===== config.mk =====
export PLATFORM = ihp-sg13g2
export DESIGN_NAME = pm_fetch_sequencer
export DESIGN_NICKNAME = d
export VERILOG_FILES = /design/src/rtl/pm_fetch_sequencer.sv
export SDC_FILE = /design/constraint.sdc
export NUM_CORES = 1
export LEC_CHECK = 0
export BUFFER_PORTS_ARGS = -buffer_cell sg13g2_buf_2
export CAP_MARGIN = 20
export CELL_PAD_IN_SITES_DETAIL_PLACEMENT = 2
export CELL_PAD_IN_SITES_GLOBAL_PLACEMENT = 2
export CORE_MARGIN = 17
export CORE_UTILIZATION = 36
export CTS_BUF_LIST = sg13g2_buf_2 sg13g2_buf_4 sg13g2_buf_8
export DETAILED_ROUTE_END_ITERATION = 10
export HOLD_SLACK_MARGIN = 0.05
export PLACE_DENSITY = 0.89
export SYNTH_ARGS = -nofsm -noshare
export SYNTH_HDL_FRONTEND = slang
export SYNTH_SLANG_ARGS = --single-unit

===== constraint.sdc =====
create_clock -name clk -period 1.2 [get_ports clk]
set_input_delay 0.3 -clock clk [delete_from_list [all_inputs] [get_ports clk]]
set_output_delay 0.3 -clock clk [all_outputs]
set_load 0.005 [all_outputs]

===== src/rtl/pm_fetch_sequencer.sv =====
// Program-memory fetch sequencer: owns the PC and assembles one- or two-byte
// instructions for execute over a valid/ready handshake.
`timescale 1ns/1ps
module pm_fetch_sequencer #(
    parameter logic [4:0] START_ADDR   = 5'd0,
    parameter bit         HALT_ON_ZERO = 1'b1
) (
    input  logic       clk,
    input  logic       rst_n,
    input  logic       start,
    output logic [4:0] pm_addr,
    input  logic [7:0] pm_data,
    output logic       instr_valid,
    input  logic       instr_ready,
    output logic [7:0] instr_op,
    output logic [7:0] instr_imm,
    output logic [4:0] instr_pc,
    input  logic       redirect_valid,
    input  logic [4:0] redirect_addr,
    output logic       busy,
    output logic       halted
);

    typedef enum logic [2:0] {
        IDLE,
        FETCH_OP,
        FETCH_IMM,
        PRESENT,
        HALT
    } state_t;

    state_t     state, state_n;
    logic [4:0] pc, pc_n;
    logic       valid_n;
    logic [7:0] op_n, imm_n;
    logic [4:0] ipc_n;
    logic       two_byte;
    logic       active;

    assign two_byte = (pm_data[7:4] == 4'b0010) || (pm_data[7:4] == 4'b1101);
    assign active   = (state == FETCH_OP) || (state == FETCH_IMM) ||
                      (state == PRESENT);

    always_ff @(posedge clk or negedge rst_n) begin
        if (!rst_n) begin
            state       <= IDLE;
            pc          <= START_ADDR;
            instr_valid <= 1'b0;
            instr_op    <= 8'h00;
            instr_imm   <= 8'h00;
            instr_pc    <= 5'd0;
        end else begin
            state       <= state_n;
            pc          <= pc_n;
            instr_valid <= valid_n;
            instr_op    <= op_n;
            instr_imm   <= imm_n;
            instr_pc    <= ipc_n;
        end
    end

    always_comb begin
        state_n = state;
        pc_n    = pc;
        valid_n = instr_valid;
        op_n    = instr_op;
        imm_n   = instr_imm;
        ipc_n   = instr_pc;
        unique case (state)
            IDLE, HALT: begin
                if (start) begin
                    pc_n    = START_ADDR;
                    state_n = FETCH_OP;
                end
            end
            FETCH_OP: begin
                op_n  = pm_data;
                ipc_n = pc;
                imm_n = 8'h00;
                pc_n  = pc + 5'd1;
                if (HALT_ON_ZERO && (pm_data == 8'h00)) begin
                    state_n = HALT;
                end else if (two_byte) begin
                    state_n = FETCH_IMM;
                end else begin
                    state_n = PRESENT;
                    valid_n = 1'b1;
                end
            end
            FETCH_IMM: begin
                imm_n   = pm_data;
                pc_n    = pc + 5'd1;
                state_n = PRESENT;
                valid_n = 1'b1;
            end
            PRESENT: begin
                if (instr_valid && instr_ready) begin
                    valid_n = 1'b0;
                    state_n = FETCH_OP;
                end
            end
            default: state_n = IDLE;
        endcase
        // A redirect overrides whatever the fetch was doing this cycle.
        if (redirect_valid && active) begin
            state_n = FETCH_OP;
            pc_n    = redirect_addr;
            valid_n = 1'b0;
        end
    end

    assign pm_addr = pc;
    assign busy    = active;
    assign halted  = (state == HALT);

endmodule


==> Yosys cells after proc, flatten, opt, wreduce, memory -nomap -nowiden <==
Index checks and enable logic that the tools add are counted.
{ "op_classes": {"n_reduce_logical": 15, "div": 0, "eq_ne": 10, "bitwise_logic": 0, "order_cmp": 0, "n_mul": 0, "n_mux": 15, "shift": 0, "add_sub_neg": 1} }
{ "ops": {"columns": ["op", "count"], "rows": [
  ["8-bit case mux with 2 select lines", 1],
  ["3-bit 2-to-1 mux", 4],
  ["3-bit case mux with 4 select lines", 1],
  ["5-bit 2-to-1 mux", 2],
  ["5-bit case mux with 2 select lines", 1],
  ["8-bit logical NOT", 1],
  ["3-bit by 2-bit equality test with 1-bit output, second input constant", 2],
  ["3-bit by 2-bit != test with 1-bit output, second input constant", 2],
  ["5-bit by 1-bit adder with 5-bit output, second input constant", 1],
  ["1-bit 2-to-1 mux", 5],
  ["4-bit by 2-bit equality test with 1-bit output, second input constant", 1],
  ["4-bit equality test, second input constant", 1],
  ["2-bit AND reduction", 2],
  ["4-bit AND reduction", 1],
  ["4-bit nonzero test", 1],
  ["2-bit OR reduction", 2],
  ["3-bit by 1-bit equality test with 1-bit output, second input constant", 1],
  ["3-bit equality test, second input constant", 1],
  ["3-bit logical NOT", 1],
  ["1-bit logical OR", 3],
  ["3-bit by 1-bit != test with 1-bit output, second input constant", 1],
  ["3-bit != test, second input constant", 1],
  ["1-bit case mux with 3 select lines", 1],
  ["3-bit nonzero test", 1],
  ["2 further kinds", 3]
]} }
{ "word_totals": {"memories": 0, "word_cells": 47, "latch_bits": 0, "reg_bits": 30, "ram_bits": 0, "mem_bits_ro": 0} }

==> Longest topological paths before layout <==
Gate-level depths: netlist of the first run.
{ "depth": {"depth_word": 6, "mapped_depth": 6, "ltp_nobuf": 4} }

==> Worst setup path before layout of the first run <==
OpenSTA, ideal clock, no wires.
{ "synth_timing": {"path_type": "input to register", "startpoint": "input port pm_data[2]", "endpoint": "register state[2]", "required_time_ps": 1077, "setup_ps": 123, "slack_ps": 292, "stages": 4, "arrival_time_ps": 786, "path_cell_list": "nor4_2 nand3_1 or4_1 a21oi_1"} }
{ "synth_via": {"elab_chain_cells": 4} }
{ "synth_lines": {"columns": ["item", "line_no", "rtl"], "rows": [
  ["from (decl)", "12", "input logic [7:0] pm_data,"],
  ["8-bit logical NOT", "81", "if (HALT_ON_ZERO && (pm_data == 8'h00)) begin"],
  ["3-bit 2-to-1 mux", "81", null],
  ["3-bit case mux with 4 select lines", "69", "unique case (state)"],
  ["3-bit 2-to-1 mux", "105", "if (redirect_valid && active) begin"],
  ["to (signal assigned)", "53", "state <= state_n;"],
  ["to (decl)", "32", "state_t state, state_n;"]
]} }
Every way passes these cells.
A chain may end at the register's enable or synchronous reset.

==> Worst setup path in the final report of the first run <==
{ "layout_timing": {"startpoint": "register state[1]", "endpoint": "output port halted"} }
{ "layout_via": {"elab_chain_cells": 1} }
{ "layout_lines": {"columns": ["item", "line_no", "rtl"], "rows": [
  ["3-bit equality test", "114", "assign halted = (state == HALT);"],
  ["to (decl)", "21", "output logic halted"]
]} }
Every way passes these cells.

==> flow_metrics.tcl, run 1 <==
set metrics [dict create \
    r2r_start "state[1]" \
    yosys_warnings 1 \
    r2r_setup_slack_ps 120 \
    finalSetupViolCount 0 \
    hpwlAfterDp_um 5560 \
    min_path_cells 2 \
    whs_endpoint "instr_op[0]" \
    vias 1438 \
    crit_type "reg -> out" \
    drv_fanout 0 \
    grt_use_metal3_pct 9.95 \
    tapCellCount 0 \
    grt_max_degree 9 \
    min_from "pm_data[0]" \
    synth_comb_area_leader "simple AND/OR/NAND/NOR gates" \
    grt_util_metal2_pct 17.0 \
    die_w_um 125 \
    drt-wirelength-per-cell_um 31.2 \
    required_ps 900 \
    ys_ff_latch 30 \
    area_growth_pct 16.2 \
    synthSimpleGateAreaFrac_pct 20.3 \
    core_um2 7850 \
    synth_compound_area_share_pct 13.2 \
    rsz0062_at_grt "false" \
    die-area_um2 15600 \
    htreeDepth 3 \
    tightestPinTransition_ps 302 \
    synth-xor-area-share_pct 0 \
    avgViaCountPerCell 6.36 \
    avgSynthCellArea_um2 18.6 \
    relSlewSlack_pct 87.9 \
    crit_path_start_kind "flop" \
    gp_congestion 0.496 \
    drive_gt1_share_pct 31.4 \
    multi_input_area_um2 1230 \
    start_util_pct 37.9 \
    place_area_um2 3300 \
    place_ws_ps 112 \
    clk_latency_ps 220 \
    numCtsBuffers 9 \
    dieHeight_um 125 \
    ant_nets 0 \
    r2r-end "instr_op[2]" \
    hold_violations 0 \
    cts.clk_slew.worst_paths_ps 40 \
    antenna_found_initial 0 \
    crit_path_start "state[1]" \
    irDropWorstVdd_mv 3.99 \
    fin_crit_sh_pct 93.0 \
    fin_area_um2 3460 \
    ioPinCount 47 \
    cts_tree "done" \
    first_pass_iters 4 \
    drt_iter0_markers 54 \
    grt.total_usage_pct 6.52 \
    worstPathArrival_ps 820 \
    cp_max_fo 5 \
    grt.busiest_layer "Metal2" \
    overflow 0 \
    synth_flop_cell "dfrbpq_1" \
    final_nets 244 \
    reg2reg_depth 5 \
    seqCellArea_um2 1480 \
    portBuffers 46 \
    grt_pass1_wl_um 10700 \
    synth_top_area_share_pct 49.4 \
    n_fill_cell 517 \
    syn_inst 160 \
    maxCapViolCount 0 \
    end_kind "primary output" \
    fmax_ghz 0.896 \
    diodes 0 \
    synth.most_common_cell "dfrbpq_1" \
    cts_sinks 30 \
    rows 23 \
    syn_area_um2 2970 \
    synthesis.nets 178 \
    synth_cell_type_count 30 \
    power_density_nw_per_um2 812 \
    outcome "finished clean" \
    finClkSkew_ps 2.53 \
    tns_ps 0 \
    synth_area_leader_cell "dfrbpq_1" \
    synthMuxAreaShare_pct 7.93 \
    ys_top_cells_by_count "30 x dfrbpq_1, 16 x nand2_1, 13 x mux2_1, 12 x o21ai_1, 11 x nand4_1" \
    drc_errors 0 \
    post-route-min-period_ps 1120 \
    clockBufferDepth 2 \
    slew_violations 0 \
    hold_path_class "in -> reg" \
    worst_slack_ps 83.9 \
    grt_util_metal4_pct 0 \
    yosysSeqAreaShare_pct 49.4 \
    cellLeakagePower_nw 287 \
    drt_wl_total_um 7060 \
    cts_root_buffer "buf_4" \
    synth_area_leaders "dfrbpq_1 49%, mux2_1 7.9%, nand4_1 4.0%" \
    first_global_vias 1581 \
]
[placed cells by master (no fill, tap or decap), types with 3 or more instances in the layout]
cell type  instances
nor2_1             3
nor3_1             5
dfrbpq_1          27
buf_1             13
nand2_1           16
a21oi_1            6
buf_4              9
a22oi_1           10
inv_1              7
a221oi_1           4
nand4_1           11
mux2_1            13
o21ai_1           12
nor2b_1            3
dfrbpq_2           3
nand3_1            8
buf_2             52
a21o_1             5
[logic make-up (layout without fill, tap and decap cells)]
family | Yosys count | count (layout)
buf+inv | 17 | 83
simple gates | 63 | 63
mux | 13 | 13
compound gates | 37 | 37
flops | 30 | 30
[per-stage QoR]
stage | hold WS [ps] | cells | power [mW] | util (%)
5_1_grt | 268 | 226 | 2.95 | 44.1
2_1_floorplan | 281 | 160 | 2.07 | -
3_5_place_dp | 297 | 214 | 2.31 | 42.1
4_1_cts | 278 | 225 | 2.84 | 43.9
6_report | 295 | 226 | 2.81 | 44.1
3_3_place_gp | 285 | 214 | 2.29 | 42.1
[power breakdown]
part / switching (mW) / internal [mW]
registers: 0.107 / 1.62
logic: 0.265 / 0.304
clock network: 0.235 / 0.278
[routing by layer]
layer / wire [um] / part of all wire, %
Metal2: 3890 / 55
Metal3: 3130 / 44
Metal4: 31 / 0.44
Metal5: 0 / 0
[cell type report]
type | instances | share of cell area, %
repair buffers | 65 | 16.4
multi-input cells | 113 | 35.6
clock inverters | 2 | 0.315
flip-flops and latches | 30 | 42.7
clock buffers | 9 | 3.78
inverters | 7 | 1.21
[worst max path at each step]
stage | cells past startpoint | end
2_1_floorplan | 4 | state[2]
3_3_place_gp | 5 | state[2]
3_5_place_dp | 5 | instr_op[2]
4_1_cts | 4 | halted
5_1_grt | 4 | halted
6_report | 4 | halted
[sequential cells by signal, indices dropped and copies added (netlist names)]
signal and cells:
instr_valid 1, instr_pc 5, instr_imm 8, state 3
pm_addr 5, instr_op 8
[worst max-delay path, stage by stage (launching register included)]
cell and delay, ps:
dfrbpq_2 210, or2_1 130, buf_1 110, nor2_1 70
buf_2 80
[repair_timing]
action,CTS,global route
resized for setup,1,3
cloned,0,0
pin swaps,0,1
setup buffers,0,1
endpoints found under the setup margin,1,1
hold buffers,0,0
Power figures use the tool's default switching activity.
==> run 2, diff against run 1 <==
ABC_AREA = 1   (was unset)
CORE_UTILIZATION = 33   (was 36)
SKIP_CTS_REPAIR_TIMING = 1   (was unset)
==> run 2 against run 1 <==
  * Register-to-register slack got worse by 30 ps
  * Clock power increased by 3%
  * Fmax decreased by 1.3%
  * Synthesized cell count increased by 8.1%
  * Non-clock buffer count decreased by 3
  * Clock skew increased by 2.5 ps
  * Largest power group unchanged
  * Highest routed layer unchanged
==> flow_metrics.tcl, run 2 <==
set metrics [dict create \
    tapCellCount 0 \
    synthesis.nets 191 \
    grt_max_degree 9 \
    syn_area_um2 2660 \
    antenna_found_initial 0 \
    avgViaCountPerCell 5.53 \
    drive_gt1_share_pct 26.7 \
    reg2reg_depth 6 \
    ys_top_cells_by_count "31 x nand2_1, 30 x dfrbpq_1, 21 x inv_1, 21 x nor2_1, 19 x a21oi_1" \
    drv_fanout 0 \
    synth_area_leader_cell "dfrbpq_1" \
    drt-wirelength-per-cell_um 27.4 \
    synth_cell_type_count 20 \
    dieHeight_um 124 \
    worst_slack_ps 68.9 \
    min_path_cells 3 \
    first_global_vias 1504 \
    core_um2 7760 \
    multi_input_area_um2 1030 \
    cellLeakagePower_nw 284 \
    synth_area_leaders "dfrbpq_1 55%, nand2_1 8.4%, a21oi_1 6.5%" \
    ys_ff_latch 30 \
    htreeDepth 3 \
    fmax_ghz 0.884 \
    seqCellArea_um2 1470 \
    critPathSlowestCell "dfrbpq_1" \
    area_growth_pct 24.5 \
    clockBufferDepth 2 \
    total_power_mw 4.00 \
    avgSynthCellArea_um2 15.4 \
    hpwlAfterDp_um 5360 \
    layout_common_cells "46 x buf_2, 31 x nand2_1, 30 x dfrbpq_1" \
    tns_ps 0 \
    yosysSeqAreaShare_pct 55.2 \
    end_kind "primary output" \
    tightestPinTransition_ps 235 \
    clk_latency_ps 230 \
    cp_max_fo 5 \
    grt.total_usage_pct 6.29 \
    hold_violations 0 \
    gp_congestion 0.485 \
    grt_pass1_wl_um 10300 \
    numCtsBuffers 9 \
    reg_top3 "instr_imm (8), instr_op (8)" \
    layout_commonest_cell "buf_2" \
    cts_sinks 30 \
    n_fill_cell 560 \
    slew_violations 0 \
    drt_wl_total_um 6660 \
    syn_inst 173 \
    hold_path_class "in -> reg" \
    drc_errors 0 \
    die_w_um 124 \
    start_util_pct 34.3 \
    irDropWorstVdd_mv 7.34 \
    crit_chain "inv_1 -> nor3_1 -> buf_2" \
    crit_type "reg -> out" \
    overflow 0 \
    post-route-min-period_ps 1130 \
    synth.most_common_cell "nand2_1" \
    synth_flop_cell "dfrbpq_1" \
    ant_nets 0 \
    wl_metal3_um 2660 \
    vias 1345 \
    relSlewSlack_pct 90.6 \
    utilization_pct 42.7 \
    required_ps 900 \
    metal2_length_um 3950 \
    maxCapViolCount 0 \
    worstPathArrival_ps 830 \
    die-area_um2 15300 \
    portBuffers 46 \
    fin_crit_sh_pct 94.3 \
    place_ws_ps 124 \
    finClkSkew_ps 5.06 \
    cts.clk_slew.worst_paths_ps 40 \
    crit_path_start_kind "flop" \
    power_density_nw_per_um2 1210 \
    finalSetupViolCount 0 \
    yosys_warnings 1 \
    drt_iter0_markers 49 \
    cts_root_buffer "buf_4" \
    ioPinCount 47 \
    outcome "finished clean" \
    cts_tree "done" \
    wl_metal4_um 39 \
    rows 23 \
    hold_slack_ps 281 \
    cpPeakStageDelay_ps 260 \
    first_pass_iters 2 \
    final_nets 261 \
    synth_top_area_share_pct 55.2 \
    diodes 0 \
]
[run 2: cell types whose count changed after synthesis, sizes merged, moves of 7 or more]
cell | before | now
a22oi | 10 | 3
nor2 | 5 | 24
a21oi | 6 | 21
buf | 10 | 3
mux2 | 13 | 2
nand2 | 16 | 31
nand4 | 11 | 0
inv | 7 | 23
[run 2: kinds of logic after synthesis]
group	Yosys count	share of synthesized area [%]
AO/OA/AOI/OAI	36	12.9
XOR/XNOR	1	0.545
flip-flops	30	55.2
buffers and inverters	26	6.27
AND/OR/NAND/NOR	78	23.8
multiplexers	2	1.36
[run 2: final timing paths]
path / startpoint / end / slack (ps)
min: pm_data[0] / instr_op[0] / 280
max: state[2] / halted / 70
min in group asynchronous: rst_n / instr_op[0] / 310
max in group asynchronous: rst_n / pm_addr[2] / 580
max reg2reg: state[2] / pm_addr[2] / 90
min reg2reg: instr_imm[5] / instr_imm[5] / 290
[run 2: critical path, delay by kind of cell (launching register included)]
family        cells  cell delay, ps
flops             1             260
buf+inv           2             240
simple gates      1             110
[run 2: per-layer routing]
metal / up-vias / global-route usage [%] / part of all wire (%)
Metal1: 729 / - / -
Metal2: 611 / 17.3 / 59
Metal3: 5 / 9.04 / 40
Metal4: 0 / 0 / 0.59
Metal5: - / 0 / 0
[run 2: layout make-up]
type                       instances  share of cell area, %
multi-input combinational        117                   31.0
sequential                        30                   44.3
clock inverter                     2                  0.328
timing repair buffer              62                   16.6
clock buffer                       9                   3.94
inverter                          23                   3.88
[run 2: through the flow]
| step | instances | area [um2] |
|---|---|---|
| 6_report | 243 | 3320 |
| 5_1_grt | 243 | 3320 |
| 4_1_cts | 241 | 3290 |
| 3_5_place_dp | 230 | 3140 |
| 3_3_place_gp | 230 | 3140 |
| 2_1_floorplan | 173 | 2660 |
[run 2: report_power, final]
| group | internal [mW] | switching [mW] | total (mW) |
|---|---|---|---|
| Sequential | 1.97 | 0.214 | 2.19 |
| Clock | 0.278 | 0.250 | 0.528 |
| Combinational | 0.574 | 0.707 | 1.28 |
==> run 3, diff against run 2 <==
CORE_UTILIZATION = 30   (was 33)
PLACE_DENSITY = 0.85   (was 0.89)
clock period = 0.96 ns   (was 1.2 ns; I/O delays follow)
==> run 3 against run 2 <==
  * Critical path depth is 4 higher
  * Global-route usage is 0.13 points lower
  * Register-to-register slack worse by 90 ps
  * First-iteration DRC count is 90% higher
  * Sequential power is 24% higher
  * Sequential share of layout area is 3.5 points lower
  * Clock-buffer cell count stayed put
  * Setup slack worse by 67 ps
  * Clock power is 26% higher
  * Hold slack worse by 57 ps
  * Largest cell class unchanged
==> flow_metrics.tcl, run 3 (synthesized netlist as in run 2, its figures left out) <==
set metrics [dict create \
    grt.total_usage_pct 6.17 \
    final_nets 280 \
    cts_sinks 30 \
    rows 24 \
    die-area_um2 16400 \
    metal2_length_um 4620 \
    drc_errors 0 \
    drive_gt1_share_pct 36.3 \
    irDropWorstVdd_mv 8.57 \
    diodes 0 \
    crit_chain "buf_2 -> nand3_1 -> nor2b_2 -> nand2_2 -> inv_1 -> o21ai_1 -> nand2_1" \
    crit_type "reg -> reg" \
    tns_ps 0 \
    cts.clk_slew.worst_paths_ps 40 \
    final_cells 262 \
    wl_metal3_um 2930 \
    cpLargestDelayFamily "simple AND/OR/NAND/NOR gates" \
    maxCapViolCount 0 \
    r2r_start "state[1]" \
    required_ps 1060 \
    tightestPinTransition_ps 190 \
    dpl.cell_count 244 \
    cp_max_fo 4 \
    crit_path_start "state[1]" \
    r2r-end "state[2]" \
    start_util_pct 31.4 \
    fin_crit_sh_pct 99.8 \
    core_um2 8490 \
    portBuffers 46 \
    top_layer_used "Metal5" \
    crit_path_start_kind "flop" \
    crit_cells 7 \
    layout_common_cells "53 x buf_2, 28 x nand2_1, 27 x dfrbpq_1" \
    wl_metal4_um 67 \
    cts_root_buffer "buf_4" \
    min_from "pm_data[2]" \
    htreeDepth 3 \
    end_kind "flop" \
    fmax_ghz 1.04 \
    post-route-min-period_ps 958 \
    finalSetupViolCount 0 \
    gp_congestion 0.490 \
    rsz0062_at_grt "true" \
    relSlewSlack_pct 92.4 \
    drt_iter0_markers 93 \
    reg2reg_depth 7 \
    vias 1471 \
    cp-endpoint "state[2]" \
    avgViaCountPerCell 5.61 \
    dieHeight_um 128 \
    finClkSkew_ps 8.26 \
    hold_violations 0 \
    hpwlAfterDp_um 5650 \
    path_buf_inv 2 \
    tapCellCount 0 \
    first_global_vias 1618 \
    utilization_pct 42.5 \
    critPathSlowestCell "dfrbpq_2" \
    numCtsBuffers 9 \
    cts_tree "done" \
    antenna_found_initial 0 \
    ioPinCount 47 \
    drt-wirelength-per-cell_um 29.1 \
    area_growth_pct 35.6 \
    layout_commonest_cell "buf_2" \
    ant_nets 0 \
    power_density_nw_per_um2 1520 \
    r2r_setup_slack_ps 2 \
    hold_path_class "in -> reg" \
    outcome "finished clean" \
    clockBufferDepth 2 \
    grt_pass1_wl_um 11000 \
    worstPathArrival_ps 1060 \
    place_ws_ps -58.7 \
    drt_wl_total_um 7620 \
    overflow 0 \
    reg_top3 "instr_imm (8), instr_op (8)" \
    worst_slack_ps 2.31 \
    cellLeakagePower_nw 317 \
    slew_violations 0 \
    drv_fanout 0 \
    cpPeakStageDelay_ps 210 \
    first_pass_iters 4 \
    grt_max_degree 9 \
    clk_latency_ps 220 \
    die_w_um 128 \
]
run 3: routing by layer:
layer,global-route usage (%),up-vias
Metal5,0,-
Metal4,0,2
Metal3,9.01,8
Metal2,16.6,695
Metal1,-,766
run 3: power by group:
group | internal, mW | switching [mW] | total (mW)
sequential | 2.47 | 0.234 | 2.71
combinational | 1.02 | 1.09 | 2.10
clock | 0.349 | 0.318 | 0.667
run 3: per-stage QoR:
step | total power [mW] | hold WS, ps | instance area (um2)
after global routing | 5.83 | 226 | 3610
final | 5.48 | 224 | 3610
after global placement | 4.37 | 277 | 3280
after floorplan | 3.55 | 276 | 2660
after CTS | 5.14 | 228 | 3430
after detailed placement | 4.47 | 282 | 3280
run 3: worst min-delay path by stage:
| stage | endpoint | slack, ps | cells after the start |
|---|---|---|---|
| 2_1_floorplan | instr_imm[0] | 280 | 2 |
| 3_3_place_gp | instr_imm[6] | 280 | 2 |
| 3_5_place_dp | instr_imm[7] | 280 | 2 |
| 4_1_cts | instr_pc[3] | 230 | 1 |
| 5_1_grt | instr_pc[3] | 230 | 1 |
| 6_report | instr_op[2] | 220 | 3 |
run 3: cell type report:
cell class	instances	area, um2
repair buffers	81	782
clock buffers	9	131
clock inverters	2	10.9
fillers	595	4880
flip-flops and latches	30	1480
inverters	23	138
multi-input cells	117	1070
run 3: worst min-delay path, delay by kind of cell:
kind,cells,cell delay (ps)
compound gates,1,60
buf+inv,2,110
